This run uses the IHP SG13G2 PDK with a modified .lib file. The gates' delay, capacitance and power values were changed, so the results differ from those of the original IHP SG13G2. The other PDK files (.lef, .gds, wire RC) are unchanged.

`config.mk`:
```
export PLATFORM = ihp-sg13g2
export DESIGN_NAME = bilinear_seq_ctrl_flat
export DESIGN_NICKNAME = d
export VERILOG_FILES = /design/src/rtl/bilinear_pkg.sv /design/src/rtl/bilinear_seq_ctrl_if.sv /design/src/rtl/bilinear_pe.sv /design/src/rtl/bilinear_seq_ctrl.sv /design/src/flat_wrapper.sv
export SDC_FILE = /design/constraint.sdc
export NUM_CORES = 2
export LEC_CHECK = 0
export ABC_AREA = 1
export BUFFER_PORTS_ARGS = -buffer_cell sg13g2_buf_4
export CORE_MARGIN = 24
export CORE_UTILIZATION = 65
export CTS_CLUSTER_DIAMETER = 60
export DETAILED_ROUTE_END_ITERATION = 6
export GPL_ROUTABILITY_DRIVEN = 0
export HOLD_SLACK_MARGIN = 0.05
export LIB_FILES = /design/modified/sg13g2_stdcell_typ_1p20V_25C.lib
export PLACE_DENSITY = 0.89
export SYNTH_ARGS = -nofsm -noshare
export SYNTH_HDL_FRONTEND = slang
export SYNTH_SLANG_ARGS = --single-unit
export TNS_END_PERCENT = 1
```
`constraint.sdc`:
```
create_clock -name clk_sys -period 8.8 [get_ports clk_sys]
set_input_delay 1.76 -clock clk_sys [delete_from_list [all_inputs] [get_ports clk_sys]]
set_output_delay 1.76 -clock clk_sys [all_outputs]
set_load 0.02 [all_outputs]
```
`src/rtl/bilinear_pkg.sv`:
```
// Shared types and constants for the bilinear scaling sequencer.
package bilinear_pkg;

    typedef enum logic [2:0] {
        ST_IDLE,
        ST_SETUP,
        ST_ROW,
        ST_ADDR,
        ST_RD,
        ST_CALC,
        ST_WR,
        ST_DONE
    } state_e;

    localparam int FRAC_W          = 8;
    localparam int FLOPS_PER_PIXEL = 8;
    localparam int RD_PER_PIXEL    = 4;
    localparam int STEP_ENTRIES    = 11;

    // Source step per output pixel for scale = 128 + 13*k, i.e. round(65536/scale)
    localparam logic [15:0] STEP_LUT [STEP_ENTRIES] = '{
        16'd512, 16'd465, 16'd426, 16'd392, 16'd364, 16'd340,
        16'd318, 16'd299, 16'd282, 16'd267, 16'd254
    };

    function automatic logic [15:0] step_lookup(input logic [15:0] scale);
        logic [15:0] step;
        step = 16'd256;
        for (int k = 0; k < STEP_ENTRIES; k++) begin
            if (scale == 16'(128 + 13 * k)) begin
                step = STEP_LUT[k];
            end
        end
        return step;
    endfunction

    function automatic logic [15:0] clamp_idx(input logic [15:0] v, input logic [15:0] last);
        return (v > last) ? last : v;
    endfunction

    function automatic logic [15:0] next_idx(input logic [15:0] v, input logic [15:0] last);
        return (v >= last) ? last : v + 16'd1;
    endfunction

endpackage

```
`src/rtl/bilinear_seq_ctrl_if.sv`:
```
// Memory-side bus of the sequencer: input BRAM read port and output BRAM write port.
interface bilinear_seq_ctrl_if #(
    parameter int AW    = 12,
    parameter int PIX_W = 8
);
    logic [AW-1:0]    in_mem_raddr;
    logic [PIX_W-1:0] in_mem_rdata;
    logic [AW-1:0]    out_mem_waddr;
    logic [PIX_W-1:0] out_mem_wdata;
    logic             out_mem_we;

    modport master (
        output in_mem_raddr,
        input  in_mem_rdata,
        output out_mem_waddr,
        output out_mem_wdata,
        output out_mem_we
    );

    modport slave (
        input  in_mem_raddr,
        output in_mem_rdata,
        input  out_mem_waddr,
        input  out_mem_wdata,
        input  out_mem_we
    );
endinterface

```
`src/rtl/bilinear_pe.sv`:
```
// Combinational Q8.8 bilinear interpolator: four neighbours plus fx/fy in, rounded and saturated pixel out.
module bilinear_pe
    import bilinear_pkg::*;
#(
    parameter int PIX_W = 8
) (
    input  logic [PIX_W-1:0]  p00,
    input  logic [PIX_W-1:0]  p01,
    input  logic [PIX_W-1:0]  p10,
    input  logic [PIX_W-1:0]  p11,
    input  logic [FRAC_W-1:0] fx,
    input  logic [FRAC_W-1:0] fy,
    output logic [PIX_W-1:0]  pix
);
    localparam int SW = PIX_W + 2 * FRAC_W + 2;
    localparam logic [PIX_W-1:0] PIX_MAX = {PIX_W{1'b1}};

    logic [SW-1:0] wfx0, wfx1, wfy0, wfy1;
    logic [SW-1:0] h0, h1, sum, shifted;

    always_comb begin
        wfx1    = SW'(fx);
        wfx0    = SW'(1 << FRAC_W) - wfx1;
        wfy1    = SW'(fy);
        wfy0    = SW'(1 << FRAC_W) - wfy1;
        h0      = SW'(p00) * wfx0 + SW'(p01) * wfx1;
        h1      = SW'(p10) * wfx0 + SW'(p11) * wfx1;
        // Half an LSB of the 2*FRAC_W fraction gives round-to-nearest
        sum     = h0 * wfy0 + h1 * wfy1 + SW'(1 << (2 * FRAC_W - 1));
        shifted = sum >> (2 * FRAC_W);
        pix     = (shifted > SW'(PIX_MAX)) ? PIX_MAX : shifted[PIX_W-1:0];
    end
endmodule

```
`src/rtl/bilinear_seq_ctrl.sv`:
```
// Bilinear scaling sequencer: walks output pixels, fetches 4 neighbours, interpolates, writes back.
// Optional BSEQ_CFG_CHECK_EN rejects images larger than the 2^AW address space.
module bilinear_seq_ctrl
    import bilinear_pkg::*;
#(
    parameter int AW    = 12,
    parameter int PIX_W = 8
) (
    input  logic                clk_sys,
    input  logic                rst_sys,
    input  logic                start_pulse,
    input  logic [15:0]         cfg_in_w,
    input  logic [15:0]         cfg_in_h,
    input  logic [15:0]         cfg_scale_q88,
    bilinear_seq_ctrl_if.master mem,
    output logic                status_busy,
    output logic                status_done,
    output logic                status_error,
    output logic [31:0]         perf_flops,
    output logic [31:0]         perf_mem_rd,
    output logic [31:0]         perf_mem_wr
);
    localparam logic [2:0] RD_LAST = 3'(RD_PER_PIXEL);

    state_e           state_q, state_d;
    logic             pulse_q;
    logic [15:0]      in_w_q, in_w_d, in_h_q, in_h_d, scale_q, scale_d;
    logic [15:0]      out_w_q, out_w_d, out_h_q, out_h_d, step_q, step_d;
    logic [15:0]      ox_q, ox_d, oy_q, oy_d;
    logic [23:0]      sx_q, sx_d, sy_q, sy_d;
    logic [15:0]      x0_q, x0_d, x1_q, x1_d, y0_q, y0_d, y1_q, y1_d;
    logic [7:0]       fx_q, fx_d, fy_q, fy_d;
    logic [2:0]       rd_cnt_q, rd_cnt_d;
    logic [PIX_W-1:0] p_q [4];
    logic [PIX_W-1:0] p_d [4];
    logic [PIX_W-1:0] res_q, res_d, pe_pix;
    logic [AW-1:0]    out_idx_q, out_idx_d;
    logic [31:0]      flops_q, flops_d, rd_q, rd_d, wr_q, wr_d;
    logic             start_evt;
    logic [1:0]       cap_idx;
    logic [15:0]      row_sel, col_sel;
`ifdef BSEQ_CFG_CHECK_EN
    logic             error_q, error_d;
    assign status_error = error_q;
`else
    assign status_error = 1'b0;
`endif

    assign start_evt   = start_pulse & ~pulse_q;
    assign cap_idx     = rd_cnt_q[1:0] - 2'd1;
    assign row_sel     = rd_cnt_q[1] ? y1_q : y0_q;
    assign col_sel     = rd_cnt_q[0] ? x1_q : x0_q;
    assign status_busy = (state_q != ST_IDLE) && (state_q != ST_DONE);
    assign status_done = (state_q == ST_DONE);
    assign perf_flops  = flops_q;
    assign perf_mem_rd = rd_q;
    assign perf_mem_wr = wr_q;

    bilinear_pe #(.PIX_W(PIX_W)) u_pe (
        .p00(p_q[0]), .p01(p_q[1]), .p10(p_q[2]), .p11(p_q[3]),
        .fx(fx_q), .fy(fy_q), .pix(pe_pix)
    );

    always_comb begin
        mem.in_mem_raddr  = '0;
        mem.out_mem_waddr = '0;
        mem.out_mem_wdata = '0;
        mem.out_mem_we    = 1'b0;
        if (state_q == ST_RD && rd_cnt_q < RD_LAST) begin
            mem.in_mem_raddr = AW'(32'(row_sel) * 32'(in_w_q) + 32'(col_sel));
        end
        if (state_q == ST_WR) begin
            mem.out_mem_waddr = out_idx_q;
            mem.out_mem_wdata = res_q;
            mem.out_mem_we    = 1'b1;
        end
    end

    always_comb begin
        state_d = state_q;
        in_w_d = in_w_q;  in_h_d = in_h_q;  scale_d = scale_q;
        out_w_d = out_w_q; out_h_d = out_h_q; step_d = step_q;
        ox_d = ox_q; oy_d = oy_q; sx_d = sx_q; sy_d = sy_q;
        x0_d = x0_q; x1_d = x1_q; y0_d = y0_q; y1_d = y1_q;
        fx_d = fx_q; fy_d = fy_q; rd_cnt_d = rd_cnt_q;
        p_d = p_q; res_d = res_q; out_idx_d = out_idx_q;
        flops_d = flops_q; rd_d = rd_q; wr_d = wr_q;
`ifdef BSEQ_CFG_CHECK_EN
        error_d = error_q;
`endif
        case (state_q)
            ST_IDLE, ST_DONE: begin
                if (start_evt) begin
                    state_d = ST_SETUP;
                    in_w_d = cfg_in_w; in_h_d = cfg_in_h; scale_d = cfg_scale_q88;
                    ox_d = '0; oy_d = '0; sx_d = '0; sy_d = '0; out_idx_d = '0;
                    flops_d = '0; rd_d = '0; wr_d = '0;
`ifdef BSEQ_CFG_CHECK_EN
                    error_d = 1'b0;
`endif
                end
            end
            ST_SETUP: begin
                out_w_d = 16'((32'(in_w_q) * 32'(scale_q)) >> FRAC_W);
                out_h_d = 16'((32'(in_h_q) * 32'(scale_q)) >> FRAC_W);
                step_d  = step_lookup(scale_q);
                if (in_w_q == '0 || in_h_q == '0 || out_w_d == '0 || out_h_d == '0) begin
                    state_d = ST_DONE;
`ifdef BSEQ_CFG_CHECK_EN
                end else if ({1'b0, 32'(in_w_q) * 32'(in_h_q)} > (33'd1 << AW) ||
                             {1'b0, 32'(out_w_d) * 32'(out_h_d)} > (33'd1 << AW)) begin
                    error_d = 1'b1;
                    state_d = ST_DONE;
`endif
                end else begin
                    state_d = ST_ROW;
                end
            end
            ST_ROW: begin
                sx_d    = '0;
                y0_d    = clamp_idx(sy_q[23:8], in_h_q - 16'd1);
                y1_d    = next_idx(y0_d, in_h_q - 16'd1);
                fy_d    = sy_q[7:0];
                state_d = ST_ADDR;
            end
            ST_ADDR: begin
                x0_d     = clamp_idx(sx_q[23:8], in_w_q - 16'd1);
                x1_d     = next_idx(x0_d, in_w_q - 16'd1);
                fx_d     = sx_q[7:0];
                rd_cnt_d = '0;
                state_d  = ST_RD;
            end
            ST_RD: begin
                // Read data trails the issued address by one cycle
                if (rd_cnt_q < RD_LAST) begin
                    rd_d = rd_q + 32'd1;
                end
                if (rd_cnt_q != '0) begin
                    p_d[cap_idx] = mem.in_mem_rdata;
                end
                if (rd_cnt_q == RD_LAST) begin
                    state_d = ST_CALC;
                end else begin
                    rd_cnt_d = rd_cnt_q + 3'd1;
                end
            end
            ST_CALC: begin
                res_d   = pe_pix;
                state_d = ST_WR;
            end
            ST_WR: begin
                wr_d      = wr_q + 32'd1;
                flops_d   = flops_q + 32'(FLOPS_PER_PIXEL);
                out_idx_d = out_idx_q + 1'b1;
                if (ox_q == out_w_q - 16'd1) begin
                    if (oy_q == out_h_q - 16'd1) begin
                        state_d = ST_DONE;
                    end else begin
                        ox_d    = '0;
                        oy_d    = oy_q + 16'd1;
                        sx_d    = '0;
                        sy_d    = sy_q + 24'(step_q);
                        state_d = ST_ROW;
                    end
                end else begin
                    ox_d    = ox_q + 16'd1;
                    sx_d    = sx_q + 24'(step_q);
                    state_d = ST_ADDR;
                end
            end
            default: state_d = ST_IDLE;
        endcase
    end

    always_ff @(posedge clk_sys) begin
        if (rst_sys) begin
            state_q <= ST_IDLE;
            pulse_q <= 1'b0;
            in_w_q <= '0; in_h_q <= '0; scale_q <= '0;
            out_w_q <= '0; out_h_q <= '0; step_q <= '0;
            ox_q <= '0; oy_q <= '0; sx_q <= '0; sy_q <= '0;
            x0_q <= '0; x1_q <= '0; y0_q <= '0; y1_q <= '0;
            fx_q <= '0; fy_q <= '0; rd_cnt_q <= '0;
            p_q <= '{default: '0};
            res_q <= '0; out_idx_q <= '0;
            flops_q <= '0; rd_q <= '0; wr_q <= '0;
`ifdef BSEQ_CFG_CHECK_EN
            error_q <= 1'b0;
`endif
        end else begin
            state_q <= state_d;
            pulse_q <= start_pulse;
            in_w_q <= in_w_d; in_h_q <= in_h_d; scale_q <= scale_d;
            out_w_q <= out_w_d; out_h_q <= out_h_d; step_q <= step_d;
            ox_q <= ox_d; oy_q <= oy_d; sx_q <= sx_d; sy_q <= sy_d;
            x0_q <= x0_d; x1_q <= x1_d; y0_q <= y0_d; y1_q <= y1_d;
            fx_q <= fx_d; fy_q <= fy_d; rd_cnt_q <= rd_cnt_d;
            p_q <= p_d;
            res_q <= res_d; out_idx_q <= out_idx_d;
            flops_q <= flops_d; rd_q <= rd_d; wr_q <= wr_d;
`ifdef BSEQ_CFG_CHECK_EN
            error_q <= error_d;
`endif
        end
    end
endmodule

```
`src/flat_wrapper.sv`:
```
// flat-port wrapper written by rule: the top's interface ports become plain ports
module bilinear_seq_ctrl_flat import bilinear_pkg::*;
#(
    parameter int AW    = 12,
    parameter int PIX_W = 8
)
  (clk_sys, rst_sys, start_pulse, cfg_in_w, cfg_in_h, cfg_scale_q88, status_busy, status_done, status_error, perf_flops, perf_mem_rd, perf_mem_wr, mem_in_mem_raddr, mem_in_mem_rdata, mem_out_mem_waddr, mem_out_mem_wdata, mem_out_mem_we);
  bilinear_seq_ctrl_if #(.AW(AW), .PIX_W(PIX_W)) mem_i ();
  input  logic clk_sys;
  input  logic rst_sys;
  input  logic start_pulse;
  input  logic [15:0] cfg_in_w;
  input  logic [15:0] cfg_in_h;
  input  logic [15:0] cfg_scale_q88;
  output logic status_busy;
  output logic status_done;
  output logic status_error;
  output logic [31:0] perf_flops;
  output logic [31:0] perf_mem_rd;
  output logic [31:0] perf_mem_wr;
  output wire logic [$bits(mem_i.in_mem_raddr)-1:0] mem_in_mem_raddr;
  input wire logic [$bits(mem_i.in_mem_rdata)-1:0] mem_in_mem_rdata;
  output wire logic [$bits(mem_i.out_mem_waddr)-1:0] mem_out_mem_waddr;
  output wire logic [$bits(mem_i.out_mem_wdata)-1:0] mem_out_mem_wdata;
  output wire logic [$bits(mem_i.out_mem_we)-1:0] mem_out_mem_we;
  assign mem_in_mem_raddr = mem_i.in_mem_raddr;
  assign mem_i.in_mem_rdata = mem_in_mem_rdata;
  assign mem_out_mem_waddr = mem_i.out_mem_waddr;
  assign mem_out_mem_wdata = mem_i.out_mem_wdata;
  assign mem_out_mem_we = mem_i.out_mem_we;
  bilinear_seq_ctrl #(.AW(AW), .PIX_W(PIX_W)) u_core (.clk_sys(clk_sys), .rst_sys(rst_sys), .start_pulse(start_pulse), .cfg_in_w(cfg_in_w), .cfg_in_h(cfg_in_h), .cfg_scale_q88(cfg_scale_q88), .mem(mem_i), .status_busy(status_busy), .status_done(status_done), .status_error(status_error), .perf_flops(perf_flops), .perf_mem_rd(perf_mem_rd), .perf_mem_wr(perf_mem_wr));
endmodule
```
`ihp-sg13g2_excerpts/config.mk`:
```
# Some lines of ihp-sg13g2/config.mk
# A value set with ?= is a default, which the design's own settings replace.
export DONT_USE_CELLS += \
sg13g2_lgcp_1 \
sg13g2_sighold \
sg13g2_slgcp_1 \
sg13g2_dfrbp_2
export MIN_ROUTING_LAYER    ?= Metal2
export MAX_ROUTING_LAYER    ?= Metal5
```
`ihp-sg13g2_excerpts/tech.lef`:
```
# Some lines of ihp-sg13g2/lef/sg13g2_tech.lef
LAYER Metal2
  TYPE ROUTING ;
  DIRECTION VERTICAL ;
  PITCH 0.48 ;
  WIDTH 0.20 ;
END Metal2
LAYER Metal3
  TYPE ROUTING ;
  DIRECTION HORIZONTAL ;
  PITCH 0.42 ;
  WIDTH 0.20 ;
END Metal3
LAYER Metal4
  TYPE ROUTING ;
  DIRECTION VERTICAL ;
  PITCH 0.48 ;
  WIDTH 0.20 ;
END Metal4
LAYER Metal5
  TYPE ROUTING ;
  DIRECTION HORIZONTAL ;
  PITCH 0.42 ;
  WIDTH 0.20 ;
END Metal5
# Some lines of ihp-sg13g2/lef/sg13g2_stdcell.lef
SITE CoreSite
  CLASS CORE ;
  SIZE 0.48 BY 3.78 ;
END CoreSite
```
`ihp-sg13g2_excerpts/setRC.tcl`:
```
# Some lines of ihp-sg13g2/setRC.tcl
# Resistance in kohm and capacitance in pF, per um of wire. Final timing uses extracted values instead.
set_layer_rc -layer Metal2 -resistance 2.53519E-03 -capacitance 1.69121E-04
set_layer_rc -layer Metal3 -resistance 1.54329E-03 -capacitance 1.82832E-04
set_layer_rc -layer Metal4 -resistance 6.31424E-04 -capacitance 1.66454E-04
set_layer_rc -layer Metal5 -resistance 6.84051E-04 -capacitance 8.57431E-05
set_wire_rc -signal -resistance 2.07259E-03 -capacitance 1.73072E-04
set_wire_rc -clock -resistance 2.48603E-03 -capacitance 1.44812E-04
```
`ihp-sg13g2_excerpts/modified/cells.lib`:
```
/* Modified .lib (not the original IHP SG13G2 values) */
/* An excerpt, not the whole library; the values are the modified ones that the flow read. Cells:
   for some kinds of gate, the type with the most total area after synthesis. It also covers part of
   the worst setup path after layout. Delay tables are given for some arcs of that path, cut to the
   rows and columns near its slews and loads. The other tables are samples, cut to their first index
   points. Everything else is left out. */
/* /design/modified/sg13g2_stdcell_typ_1p20V_25C.lib (modified) */
library (sg13g2_stdcell_typ_1p20V_25C) {
  delay_model : table_lookup;
  capacitive_load_unit (1,pf);
  leakage_power_unit : "1pW";
  time_unit : "1ns";
  voltage_unit : "1V";
  input_threshold_pct_fall : 50;
  input_threshold_pct_rise : 50;
  nom_voltage : 1.2;
  output_threshold_pct_fall : 50;
  output_threshold_pct_rise : 50;
  slew_lower_threshold_pct_fall : 20;
  slew_lower_threshold_pct_rise : 20;
  slew_upper_threshold_pct_fall : 80;
  slew_upper_threshold_pct_rise : 80;
  power_lut_template (POWER_7x7ds1) {
    variable_1 : input_transition_time;
    variable_2 : total_output_net_capacitance;
  }
  lu_table_template (TIMING_DELAY_7x7ds1) {
    variable_1 : input_net_transition;
    variable_2 : total_output_net_capacitance;
  }
  power_lut_template (passive_POWER_7x1ds1) {
    variable_1 : input_transition_time;
  }
  cell (sg13g2_a21oi_1) {
    area : 9.072;
    cell_leakage_power : 41.2117;
    pin (Y) {
      direction : "output";
      function : "!((A1*A2)+B1)";
      timing () {
        related_pin : "A1";
        timing_sense : negative_unate;
        timing_type : combinational;
        cell_rise (TIMING_DELAY_7x7ds1) {
          index_1 ("0.0186, 0.0966, 0.174");
          index_2 ("0.001, 0.0234, 0.039");
          values ( \
            "0.0722417, 0.275203, 0.413853", \
            "0.111878, 0.325189, 0.464493", \
            "0.133574, 0.367216, 0.508292" \
          );
        }
      }
    }
    pin (A1) {
      direction : "input";
      capacitance : 0.00253169;
      rise_capacitance : 0.00250817;
      fall_capacitance : 0.00255521;
    }
    pin (A2) {
      direction : "input";
      capacitance : 0.00256157;
      rise_capacitance : 0.00260049;
      fall_capacitance : 0.00252265;
    }
    pin (B1) {
      direction : "input";
      capacitance : 0.00241776;
      rise_capacitance : 0.00247699;
      fall_capacitance : 0.00235854;
    }
  }
  cell (sg13g2_and2_1) {
    area : 9.072;
    cell_leakage_power : 89.4465;
    pin (X) {
      direction : "output";
      function : "(A*B)";
      timing () {
        related_pin : "A";
        timing_sense : positive_unate;
        timing_type : combinational;
        cell_rise (TIMING_DELAY_7x7ds1) {
          index_1 ("0.0186, 0.0966");
          index_2 ("0.001, 0.0234, 0.039");
          values ( \
            "0.114695, 0.233692, 0.309298", \
            "0.170383, 0.291064, 0.366539" \
          );
        }
      }
    }
    pin (A) {
      direction : "input";
      capacitance : 0.00272054;
      rise_capacitance : 0.00272248;
      fall_capacitance : 0.00271859;
    }
    pin (B) {
      direction : "input";
      capacitance : 0.00271365;
      rise_capacitance : 0.00277077;
      fall_capacitance : 0.00265653;
    }
  }
  cell (sg13g2_buf_1) {
    area : 7.2576;
    cell_leakage_power : 56.2617;
    pin (X) {
      direction : "output";
      function : "A";
    }
    pin (A) {
      direction : "input";
      capacitance : 0.00165227;
      rise_capacitance : 0.00167369;
      fall_capacitance : 0.00163086;
    }
  }
  cell (sg13g2_buf_8) {
    area : 23.5872;
    pin (X) {
      direction : "output";
      function : "A";
      timing () {
        related_pin : "A";
        timing_sense : positive_unate;
        timing_type : combinational;
        cell_fall (TIMING_DELAY_7x7ds1) {
          index_1 ("0.0186, 0.0966, 0.174");
          index_2 ("0.001, 0.1872");
          values ( \
            "0.0630408, 0.128584", \
            "0.100198, 0.166951", \
            "0.124937, 0.193854" \
          );
        }
      }
    }
    pin (A) {
      direction : "input";
      capacitance : 0.00625302;
      rise_capacitance : 0.00635746;
      fall_capacitance : 0.00614859;
    }
  }
  cell (sg13g2_dfrbpq_1) {
    area : 48.9888;
    cell_leakage_power : 183.786;
    pin (Q) {
      direction : "output";
      function : "IQ";
    }
    pin (CLK) {
      direction : "input";
      capacitance : 0.00274198;
      rise_capacitance : 0.00293966;
      fall_capacitance : 0.00251136;
      internal_power () {
        rise_power (passive_POWER_7x1ds1) {
          index_1 ("0.0186, 0.0966");
          values ( \
            "0.0114887, 0.0110869" \
          );
        }
      }
    }
    pin (D) {
      direction : "input";
      capacitance : 0.00140542;
      rise_capacitance : 0.00139543;
      fall_capacitance : 0.00141542;
    }
    pin (RESET_B) {
      direction : "input";
      capacitance : 0.00503579;
      rise_capacitance : 0.00504562;
      fall_capacitance : 0.0050276;
    }
    ff (IQ,IQN) {
      clear : "RESET_B'";
      clocked_on : "CLK";
      next_state : "D";
    }
  }
  cell (sg13g2_dfrbpq_2) {
    area : 50.8032;
    pin (Q) {
      direction : "output";
      function : "IQ";
      timing () {
        related_pin : "CLK";
        timing_sense : non_unate;
        timing_type : rising_edge;
        cell_fall (TIMING_DELAY_7x7ds1) {
          index_1 ("0.0186, 0.0966");
          index_2 ("0.001, 0.0468, 0.078");
          values ( \
            "0.211831, 0.291045, 0.33557", \
            "0.259554, 0.338676, 0.383249" \
          );
        }
      }
    }
    pin (CLK) {
      direction : "input";
      capacitance : 0.00275127;
      rise_capacitance : 0.00294928;
      fall_capacitance : 0.00252025;
    }
    pin (D) {
      direction : "input";
      capacitance : 0.00140905;
      rise_capacitance : 0.0013992;
      fall_capacitance : 0.00141891;
    }
    pin (RESET_B) {
      direction : "input";
      capacitance : 0.00507941;
      rise_capacitance : 0.00508967;
      fall_capacitance : 0.00507087;
    }
    ff (IQ,IQN) {
      clear : "RESET_B'";
      clocked_on : "CLK";
      next_state : "D";
    }
  }
  cell (sg13g2_inv_1) {
    area : 5.4432;
    cell_leakage_power : 29.6115;
    pin (Y) {
      direction : "output";
      function : "!(A)";
      timing () {
        related_pin : "A";
        timing_sense : negative_unate;
        timing_type : combinational;
        cell_fall (TIMING_DELAY_7x7ds1) {
          index_1 ("0.0186, 0.0966, 0.174");
          index_2 ("0.001, 0.0234");
          values ( \
            "0.0377792, 0.137082", \
            "0.0754, 0.223915", \
            "0.0957729, 0.2886" \
          );
        }
      }
    }
    pin (A) {
      direction : "input";
      capacitance : 0.00232263;
      rise_capacitance : 0.00236455;
      fall_capacitance : 0.00228073;
    }
  }
  cell (sg13g2_nand2_1) {
    area : 7.2576;
    cell_leakage_power : 29.2484;
    pin (Y) {
      direction : "output";
      function : "!(A*B)";
    }
    pin (A) {
      direction : "input";
      capacitance : 0.00303023;
      rise_capacitance : 0.00307402;
      fall_capacitance : 0.00298643;
    }
    pin (B) {
      direction : "input";
      capacitance : 0.00312703;
      rise_capacitance : 0.00325083;
      fall_capacitance : 0.00300321;
    }
  }
  cell (sg13g2_nand2_2) {
    area : 10.8864;
    pin (Y) {
      direction : "output";
      function : "!(A*B)";
      timing () {
        related_pin : "B";
        timing_sense : negative_unate;
        timing_type : combinational;
        cell_fall (TIMING_DELAY_7x7ds1) {
          index_1 ("0.0966, 0.174");
          index_2 ("0.001, 0.0468");
          values ( \
            "0.0866068, 0.256931", \
            "0.106797, 0.304572" \
          );
        }
      }
    }
    pin (A) {
      direction : "input";
      capacitance : 0.0058712;
      rise_capacitance : 0.00596843;
      fall_capacitance : 0.00577398;
    }
    pin (B) {
      direction : "input";
      capacitance : 0.00599879;
      rise_capacitance : 0.00624993;
      fall_capacitance : 0.00574765;
    }
  }
  cell (sg13g2_nor2_1) {
    area : 7.2576;
    cell_leakage_power : 33.9986;
    pin (Y) {
      direction : "output";
      function : "!(A+B)";
      internal_power () {
        related_pin : "B";
        rise_power (POWER_7x7ds1) {
          index_1 ("0.0186, 0.0966, 0.174");
          index_2 ("0.001, 0.0234");
          values ( \
            "0.00148145, 0.00175854", \
            "0.00142613, 0.00159055", \
            "0.00152832, 0.00157588" \
          );
        }
      }
    }
    pin (A) {
      direction : "input";
      capacitance : 0.00228051;
      rise_capacitance : 0.00225914;
      fall_capacitance : 0.00230189;
    }
    pin (B) {
      direction : "input";
      capacitance : 0.00218929;
      rise_capacitance : 0.00224458;
      fall_capacitance : 0.00213401;
    }
  }
  cell (sg13g2_nor2b_1) {
    area : 9.072;
    pin (Y) {
      direction : "output";
      function : "!(A+!B_N)";
      timing () {
        related_pin : "A";
        timing_sense : negative_unate;
        timing_type : combinational;
        cell_rise (TIMING_DELAY_7x7ds1) {
          index_1 ("0.0186, 0.0966");
          index_2 ("0.001, 0.0234");
          values ( \
            "0.046625, 0.221876", \
            "0.0768954, 0.268435" \
          );
        }
      }
    }
    pin (A) {
      direction : "input";
      capacitance : 0.00219261;
      rise_capacitance : 0.00224803;
      fall_capacitance : 0.00213718;
    }
    pin (B_N) {
      direction : "input";
      capacitance : 0.00169945;
      rise_capacitance : 0.0017221;
      fall_capacitance : 0.0016768;
    }
  }
  cell (sg13g2_o21ai_1) {
    area : 9.072;
    cell_leakage_power : 82.316;
    pin (Y) {
      direction : "output";
      function : "!((A1+A2)*B1)";
      timing () {
        related_pin : "A1";
        timing_sense : negative_unate;
        timing_type : combinational;
        cell_rise (TIMING_DELAY_7x7ds1) {
          index_1 ("0.0186, 0.0966");
          index_2 ("0.001, 0.0234");
          values ( \
            "0.130341, 0.436073", \
            "0.185929, 0.499262" \
          );
        }
      }
    }
    pin (A1) {
      direction : "input";
      capacitance : 0.0028321;
      rise_capacitance : 0.00290991;
      fall_capacitance : 0.00275429;
    }
    pin (A2) {
      direction : "input";
      capacitance : 0.0028061;
      rise_capacitance : 0.00296313;
      fall_capacitance : 0.00264907;
    }
    pin (B1) {
      direction : "input";
      capacitance : 0.00269609;
      rise_capacitance : 0.00277168;
      fall_capacitance : 0.0026205;
    }
  }
  cell (sg13g2_or2_1) {
    area : 9.072;
    cell_leakage_power : 52.8517;
    pin (X) {
      direction : "output";
      function : "(A+B)";
      timing () {
        related_pin : "A";
        timing_sense : positive_unate;
        timing_type : combinational;
        cell_rise (TIMING_DELAY_7x7ds1) {
          index_1 ("0.0186, 0.0966");
          index_2 ("0.001, 0.0234");
          values ( \
            "0.10146, 0.220214", \
            "0.168355, 0.28805" \
          );
        }
      }
    }
    pin (A) {
      direction : "input";
      capacitance : 0.00227125;
      rise_capacitance : 0.00226256;
      fall_capacitance : 0.00227993;
    }
    pin (B) {
      direction : "input";
      capacitance : 0.00211335;
      rise_capacitance : 0.00216104;
      fall_capacitance : 0.00206565;
    }
  }
  cell (sg13g2_tiehi) {
    area : 7.2576;
    cell_leakage_power : 40.6463;
    pin (L_HI) {
      direction : "output";
      function : "1";
    }
  }
  cell (sg13g2_xnor2_1) {
    area : 14.5152;
    cell_leakage_power : 72.0638;
    pin (Y) {
      direction : "output";
      function : "!(A^B)";
      timing () {
        related_pin : "A";
        timing_sense : non_unate;
        timing_type : combinational;
        cell_fall (TIMING_DELAY_7x7ds1) {
          index_1 ("0.174, 0.3294");
          index_2 ("0.001, 0.0234, 0.039");
          values ( \
            "0.110333, 0.244268, 0.322258", \
            "0.140165, 0.304949, 0.391861" \
          );
        }
      }
      internal_power () {
        related_pin : "B";
        rise_power (POWER_7x7ds1) {
          index_1 ("0.0186, 0.0966, 0.174");
          index_2 ("0.001, 0.0234, 0.039");
          values ( \
            "0.00660237, 0.00657493, 0.00642514", \
            "0.0063225, 0.00645335, 0.00642155", \
            "0.00632713, 0.00646492, 0.00641928" \
          );
        }
      }
    }
    pin (A) {
      direction : "input";
      capacitance : 0.0062964;
      rise_capacitance : 0.00633358;
      fall_capacitance : 0.00625923;
    }
    pin (B) {
      direction : "input";
      capacitance : 0.00569891;
      rise_capacitance : 0.00572276;
      fall_capacitance : 0.00567505;
    }
  }
}
```
# results with the modified .lib
== After elaboration in Yosys (flattened, before gate mapping) ==
Cells that the tools add are included.

* Bits in registers: 403
* Bits of input ports: 59
* Output and inout bits: 132
* Logic and storage cells: 181

* $add $sub $neg: 23
* Multiply operators: 9
* $lt $le $gt $ge: 8
* Equal/unequal tests: 29
* Mux-type cells: 54
* Bitwise gates (word level): 3
* Reductions and logical operators: 27

{| class="wikitable"
|+ Operator list
! cell !! count
|-
| $pmux W32 S2 || 3
|-
| $eq A16 B8 Y1 const B || 10
|-
| $mux W16 || 9
|-
| $mux W24 || 5
|-
| $mux W10 || 11
|-
| $pmux W24 S3 || 1
|-
| $add A32 B1 Y32 const B || 2
|-
| $logic_not A16 Y1 || 4
|-
| $mux W32 || 2
|-
| $pmux W16 S2 || 2
|-
| $sub A16 B1 Y16 const B || 4
|-
| $mux W12 || 5
|-
| $add A26 B16 Y26 || 2
|-
| $mul A8 B26 Y26 || 2
|-
| $add A16 B1 Y16 const B || 3
|-
| $add A24 B16 Y24 || 2
|-
| $mul A16 B16 Y24 || 2
|-
| $pmux W24 S2 || 1
|-
| $add A32 B4 Y32 const B || 1
|-
| $bwmux W32 || 1
|-
| $eq A16 B16 Y1 || 2
|-
| $ge A16 B16 Y1 || 2
|-
| $gt A16 B16 Y1 || 2
|-
| $mul A8 B8 Y16 || 2
|-
| other kinds (40) || 73
|}

== Longest topological paths before layout ==
* Word-level depth: 12
* Depth in mapped cells: 74
* Gate-level depth less buffers: 69

== Cells and area by module ==
Synthesis repeated with hierarchy kept, for this count alone.

* Cell total of the unflattened synthesis: 9103
* Area total of the unflattened synthesis: 103483.9 um^2

{| class="wikitable"
|+ Modules (own cells, without submodules)
! module !! instances !! cells each !! area each (um^2) !! sequential area each (um^2)
|-
| bilinear_seq_ctrl || 1 || 5847 || 70823.3 || 18909.7
|-
| bilinear_pe || 1 || 3256 || 32660.6 || 0.0
|}

== Worst setup path after synthesis ==
Ideal clock, no wire load.

* Path kind: input port to flip-flop
* From: in start_pulse
* To: reg u_core.rd_q[31], in the netlist u_core.perf_mem_rd[31]
* Arrival time: 7669 ps
* Data required time: 8627 ps
* Path slack: 958 ps
* Stages: 67
* Cell sequence: inv_1 > nor2_1 > nand2_2 > buf_8 > a21oi_2 > nand2_1 > inv_2 > nand2_1 > inv_2 > nand2_1 > inv_1 > nand2_1 > inv_2 > nand2_1 > inv_2 > nand2_1 > inv_2 > nand2_1 > [31 not listed] > nand2_1 > inv_2 > nand2_1 > inv_2 > nand2_1 > inv_2 > nand2_1 > inv_2 > nand2_1 > inv_2 > nand2_1 > inv_2 > nand2_1 > inv_2 > nand2_1 > inv_4 > nor2_1 > nor3_1

{| class="wikitable"
|+ RTL lines
! element !! RTL line !! source
|-
| start: declaration || flat_wrapper.sv:11 || <nowiki>input logic start_pulse;</nowiki>
|-
| end signal: assignment || bilinear_seq_ctrl.sv:200 || <nowiki>flops_q <= flops_d; rd_q <= rd_d; wr_q <= wr_d;</nowiki>
|-
| end: declaration || bilinear_seq_ctrl.sv:38 || <nowiki>logic [31:0] flops_q, flops_d, rd_q, rd_d, wr_q, wr_d;</nowiki>
|}

== Worst setup path in the final report ==
* From: reg u_core.fx_q[0]
* To: reg u_core.res_q[7]

* Cells in the longest elaborated chain, start to end: 8
* Elaborated cells between the ends (all ways): 13

{| class="wikitable"
|+ RTL lines
! element !! RTL line !! source
|-
| start: declaration || bilinear_seq_ctrl.sv:32 || <nowiki>logic [7:0] fx_q, fx_d, fy_q, fy_d;</nowiki>
|-
| start signal: assignment || bilinear_seq_ctrl.sv:183 || <nowiki>fx_q <= '0; fy_q <= '0; rd_cnt_q <= '0;</nowiki>
|-
| start signal: assignment || bilinear_seq_ctrl.sv:197 || <nowiki>fx_q <= fx_d; fy_q <= fy_d; rd_cnt_q <= rd_cnt_d;</nowiki>
|-
| $sub A9 B8 Y10 || bilinear_pe.sv:23 || <nowiki>wfx0 = SW'(1 << FRAC_W) - wfx1;</nowiki>
|-
| $mul A8 B26 Y26 (on tied branches) || bilinear_pe.sv:26, bilinear_pe.sv:27 ||
|-
| $add A26 B16 Y26 (on tied branches) || bilinear_pe.sv:26, bilinear_pe.sv:27 ||
|-
| $mul A26 B10 Y26 / $mul A26 B8 Y26 (equally long branches) || bilinear_pe.sv:29 || <nowiki>sum = h0 * wfy0 + h1 * wfy1 + SW'(1 << (2 * FRAC_W - 1));</nowiki>
|-
| $add A26 B26 Y26 (*) || bilinear_pe.sv:29 ||
|-
| $add A26 B16 Y26 (*) || bilinear_pe.sv:29 ||
|-
| $gt A10 B8 Y1 || bilinear_pe.sv:31 || <nowiki>pix = (shifted > SW'(PIX_MAX)) ? PIX_MAX : shifted[PIX_W-1:0];</nowiki>
|-
| $mux W8 (*) || bilinear_pe.sv:31 ||
|-
| end signal: assignment || bilinear_seq_ctrl.sv:199 || <nowiki>res_q <= res_d; out_idx_q <= out_idx_d;</nowiki>
|-
| end: declaration || bilinear_seq_ctrl.sv:36 || <nowiki>logic [PIX_W-1:0] res_q, res_d, pe_pix;</nowiki>
|}

Every way passes the cells marked *; elsewhere a longest branch is shown, timed or not.
A chain may end at the register's enable or synchronous reset.

== Use of the excerpt's cells after synthesis ==
{| class="wikitable"
|+ Instances and area
! cell !! count !! total area (um^2)
|-
| xnor2_1 || 1407 || 20422.9
|-
| dfrbpq_1 || 386 || 18909.7
|-
| nor2_1 || 2000 || 14515.2
|-
| a21oi_1 || 808 || 7330.2
|-
| nand2_1 || 738 || 5356.1
|-
| nor2b_1 || 571 || 5180.1
|-
| inv_1 || 711 || 3870.1
|-
| buf_1 || 446 || 3236.9
|-
| o21ai_1 || 67 || 607.8
|-
| buf_8 || 23 || 542.5
|-
| and2_1 || 46 || 417.3
|-
| nand2_2 || 32 || 348.4
|-
| or2_1 || 6 || 54.4
|-
| tiehi || 1 || 7.3
|-
| types not in the excerpt (27) || 1783 || 22149.8
|-
| total || 9025 || 102948.6
|}

== Cell delays on the worst setup path of the routed design ==
With extracted wires. A load is pins plus wire; the timer also models wire resistance, so a delay can differ from the table's value at that load.

* Path kind: flip-flop to flip-flop
* Clock arrival at the launching flip-flop: 0.2829 ns

{| class="wikitable"
|+ Arc by arc
! cell !! arc !! edge in and out !! wire delay to the input (ns) !! slew at the input (ns) !! output load (pF) !! cell delay (ns) !! arrival at the output (ns)
|-
| dfrbpq_2 || CLK->Q || rise->fall || 0.0000 || 0.0248 || 0.0343 || 0.2704 || 0.5533
|-
| nor2_2 || B->Y || fall->rise || 0.0031 || 0.0840 || 0.0132 || 0.1203 || 0.6767
|-
| nand2_2 || B->Y || rise->fall || 0.0010 || 0.1040 || 0.0149 || 0.1406 || 0.8183
|-
| nor4_2 || A->Y || fall->rise || 0.0009 || 0.0935 || 0.0133 || 0.2761 || 1.0953
|-
| xnor2_1 || A->Y || rise->fall || 0.0008 || 0.2264 || 0.0062 || 0.1540 || 1.2500
|-
| buf_2 || A->X || fall->fall || 0.0004 || 0.0862 || 0.0174 || 0.1146 || 1.3651
|-
| buf_8 || A->X || fall->fall || 0.0008 || 0.0402 || 0.0628 || 0.0921 || 1.4580
|-
| nor2_2 || B->Y || fall->rise || 0.0055 || 0.0405 || 0.0185 || 0.1223 || 1.5858
|-
| xnor2_1 || A->Y || rise->rise || 0.0010 || 0.1585 || 0.0101 || 0.1778 || 1.7645
|-
| xor2_1 || B->X || rise->rise || 0.0007 || 0.1404 || 0.0093 || 0.1916 || 1.9568
|-
| nor2b_2 || B_N->Y || rise->rise || 0.0005 || 0.1225 || 0.0067 || 0.1872 || 2.1445
|-
| inv_1 || A->Y || rise->fall || 0.0003 || 0.0859 || 0.0072 || 0.1093 || 2.2541
|-
| [34 not listed] || n/a || n/a || n/a || n/a || n/a || n/a || n/a
|-
| nor4_2 || C->Y || fall->rise || 0.0023 || 0.1391 || 0.0143 || 0.2711 || 8.2712
|-
| nor2b_2 || A->Y || rise->fall || 0.0014 || 0.2402 || 0.0115 || 0.1097 || 8.3822
|-
| nor2b_2 || A->Y || fall->rise || 0.0008 || 0.0790 || 0.0062 || 0.0837 || 8.4667
|-
| nor2b_2 || A->Y || rise->fall || 0.0005 || 0.0706 || 0.0124 || 0.0673 || 8.5345
|-
| nor2b_2 || A->Y || fall->rise || 0.0007 || 0.0490 || 0.0060 || 0.0714 || 8.6066
|-
| nor2b_2 || A->Y || rise->fall || 0.0004 || 0.0620 || 0.0047 || 0.0481 || 8.6551
|-
| nor2b_2 || A->Y || fall->rise || 0.0004 || 0.0342 || 0.0113 || 0.0869 || 8.7423
|-
| inv_2 || A->Y || rise->fall || 0.0008 || 0.0847 || 0.0034 || 0.0680 || 8.8112
|-
| nor2b_1 || A->Y || fall->rise || 0.0001 || 0.0435 || 0.0052 || 0.0896 || 8.9009
|-
| nor3_2 || C->Y || rise->fall || 0.0002 || 0.0834 || 0.0075 || 0.0661 || 8.9672
|-
| nor2b_2 || A->Y || fall->rise || 0.0008 || 0.0746 || 0.0053 || 0.0780 || 9.0459
|-
| nor2b_2 || A->Y || rise->fall || 0.0004 || 0.0650 || 0.0031 || 0.0459 || 9.0922
|}

* Arrival time: 9.0924 ns
* Data required time: 8.9401 ns
* Path slack: -0.1523 ns

# results with the modified .lib
==> impl_metrics.env <==
export IMPL_avgSynthCellArea_um2=11.41
export IMPL_cts_tree="done"
export IMPL_cts_htree_levels=3
export IMPL_post_place_ws_ns=-0.3084
export IMPL_fillers=7410
export IMPL_netlist_area_um2=103000
export IMPL_fin_util_pct=71.58
export IMPL_fin_nets=9845
export IMPL_synth_seq_cells=386
export IMPL_slew_headroom_pct=67.05
export IMPL_route_detailed_drc=5
export IMPL_grt_antenna_before_repair=0
export IMPL_max_freq_mhz=111.7
export IMPL_finalSetupViolations=7
export IMPL_antenna_left=0
export IMPL_postCtsHoldBufs=0
export IMPL_globalRouteOverflowTotal=0
export IMPL_grt_max_degree=9
export IMPL_fin_cells=9804
export IMPL_cp_data_arrival_time_ns=9.09
export IMPL_first_iter_violations=4871
export IMPL_dp_hpwl_mm=185.4
export IMPL_ir_drop_uv=4220
export IMPL_synth_area_leaders="xnor2_1 (20%), dfrbpq_1 (18%), nor2_1 (14%)"
export IMPL_p_leak_nw=1982
export IMPL_dp_cells=9422
export IMPL_yosysTopAreaCellShare_pct=19.84
export IMPL_worstSetupStartpointType="register"
export IMPL_crit_start="u_core.fx_q[0]"
export IMPL_worst_pin_slew_ns=0.8262
export IMPL_setup_slack_ns=-0.1523
export IMPL_yosysMostFrequentCell="nor2_1"
export IMPL_required_ns=8.94
export IMPL_placed_cell_area_um2=105600
export IMPL_start_util_pct=65.81
export IMPL_clkTransAtPathRegs_ns=0.02
export IMPL_endpoint_kind="register"
export IMPL_wirelength_mm=235.0
export IMPL_r2r_start="u_core.fx_q[0]"
export IMPL_whs_ns=0.3879
export IMPL_row_count=104
export IMPL_worstPathMaxFanout=7
export IMPL_worstHoldPathType="register to register"
export IMPL_fp_coreArea_um2=156400
export IMPL_multi_input_area_um2=74390
export IMPL_fin_crit_sh_pct=101.7
export IMPL_io_buffers=186
export IMPL_stdcell_area_um2=112000
export IMPL_crit_top_cell="xnor2_1"
export IMPL_io_pin_count=191
export IMPL_numCtsBuffers=65
export IMPL_fp_dieH_um=446.0
export IMPL_ys_types=41
export IMPL_vias=60150
export IMPL_maxCapViolCount=0
export IMPL_clock_sinks=386
export IMPL_register_area_um2=18920
export IMPL_failed_checks="DRC, setup timing"
export IMPL_final_layout_size_suffix_gt1_share_pct=7.844
export IMPL_yosysTopAreaCell="xnor2_1"
export IMPL_cts_root_buf="buf_16"
export IMPL_critPathKind="register to register"
export IMPL_finalPower_mw=8.933
export IMPL_grt_pass1_vias=53290
export IMPL_track_usage_pct=14.17
export IMPL_synthTopCellsByCount="nor2_1 (2000), xnor2_1 (1407), a21oi_1 (808)"
export IMPL_die_area_um2=198900
export IMPL_grt_busiest_layer="Metal2"
export IMPL_yosysWarnings=1
export IMPL_outcome="complete, but fails checks"
export IMPL_clk_path_buf_depth=3
export IMPL_ys_flop_type="dfrbpq_1"
export IMPL_routed_via_density=6.136
export IMPL_tapCellCount=0
export IMPL_area_growth_pct=8.765
export IMPL_finClkSkew_ns=0.02786
export IMPL_drv_fanout=0
export IMPL_power_density_nw_per_um2=79.77
export IMPL_timing_hold_violations_final=0
export IMPL_gr_usage_metal3_pct=18.93
export IMPL_diodes=0
export IMPL_timing_hold_worst_start="u_core.oy_q[2]"
export IMPL_use_metal4_pct=1.686
export IMPL_period_minus_slack_ns=8.952
export IMPL_rsz0062_at_grt="yes"
export IMPL_cpMaxStageDelayCell="nor4_2"
export IMPL_dr_pass1_iters=7
export IMPL_wl_per_cell_um=23.97
export IMPL_grt_first_pass_wirelength_mm=348.6
export IMPL_die_x_um=446.0
export IMPL_slew_violations=0
export IMPL_slowest_delay_ns=0.28
export IMPL_insertion_delay_ns=0.31
export IMPL_synthCells=9025
export IMPL_synth_yosys_seq_area_share_pct=18.37
export IMPL_use_metal2_pct=38.17
export IMPL_tns_ns=-0.3667
==> power breakdown <==
group          internal [mW]  switching (mW)
clock                   1.34           0.531
combinational           1.46            2.72
sequential              2.74           0.136
==> cell type report <==
class / count / area share (%)
multi-input cells: 7295 / 66.43
flip-flops and latches: 386 / 16.90
repair buffers: 856 / 6.903
inverters: 792 / 4.201
clock buffers: 78 / 2.947
tie cells: 390 / 2.528
clock inverters: 7 / 0.08750
==> path summary, 6_finish.rpt <==
check,endpoint,slack [ns],cells after the start
worst max-delay path,u_core.res_q[7],-0.15,57
worst min-delay path,u_core.oy_q[2],0.39,2
worst max register to register,u_core.res_q[7],-0.15,57
worst min register to register,u_core.oy_q[2],0.39,2
==> kinds of logic after synthesis <==
group	synth area share, %
xor+xnor	28.86
simple gates	32.02
flops	18.37
compound gates	10.86
buf+inv	9.873
other cells	0.01410
==> cells in the final DEF, fill, tap and decap left out, types with 195 or more instances in the layout <==
| cell | n |
|---|---|
| a21oi_1 | 780 |
| inv_1 | 687 |
| nand2_1 | 708 |
| nor2_1 | 1957 |
| xor2_1 | 640 |
| tiehi | 386 |
| buf_4 | 195 |
| dfrbpq_1 | 379 |
| buf_1 | 600 |
| nor2b_1 | 561 |
| xnor2_1 | 1407 |
| nor3_1 | 372 |
==> routing by layer <==
metal	up-vias	routed length (µm)
Metal1	29430	-
Metal2	26800	120600
Metal3	3850	84900
Metal4	72	29130
Metal5	-	407
==> sequential cells by signal, summed over array words and instances (netlist names), 16 cells and up <==
register and flops:
u_core.ox_q 16, u_core.perf_flops 29, u_core.out_w_q 16, u_core.perf_mem_rd 32
u_core.in_w_q 16, u_core.sx_q 24, u_core.oy_q 16, u_core.perf_mem_wr 32
u_core.in_h_q 16, u_core.p_q 32, u_core.scale_q 16, u_core.sy_q 24
u_core.out_h_q 16
==> what timing repair did <==
item | 4_1_cts | 5_1_grt
gates cloned | 0 | 0
endpoints found under the setup margin | 8 | 16
resized for setup | 5 | 187
pin swaps | 11 | 248
setup buffers | 22 | 276
==> worst max-delay path, delay by kind of cell, from the launching register on <==
| kind | cells | cell delay, ns |
|---|---|---|
| buffers and inverters | 7 | 0.78 |
| DFF | 1 | 0.27 |
| AOI/OAI and AO/OA | 1 | 0.15 |
| xor gates and xnor gates | 20 | 3.92 |
| and+or+nand+nor | 29 | 3.64 |
(Power assumes the default switching activity.)
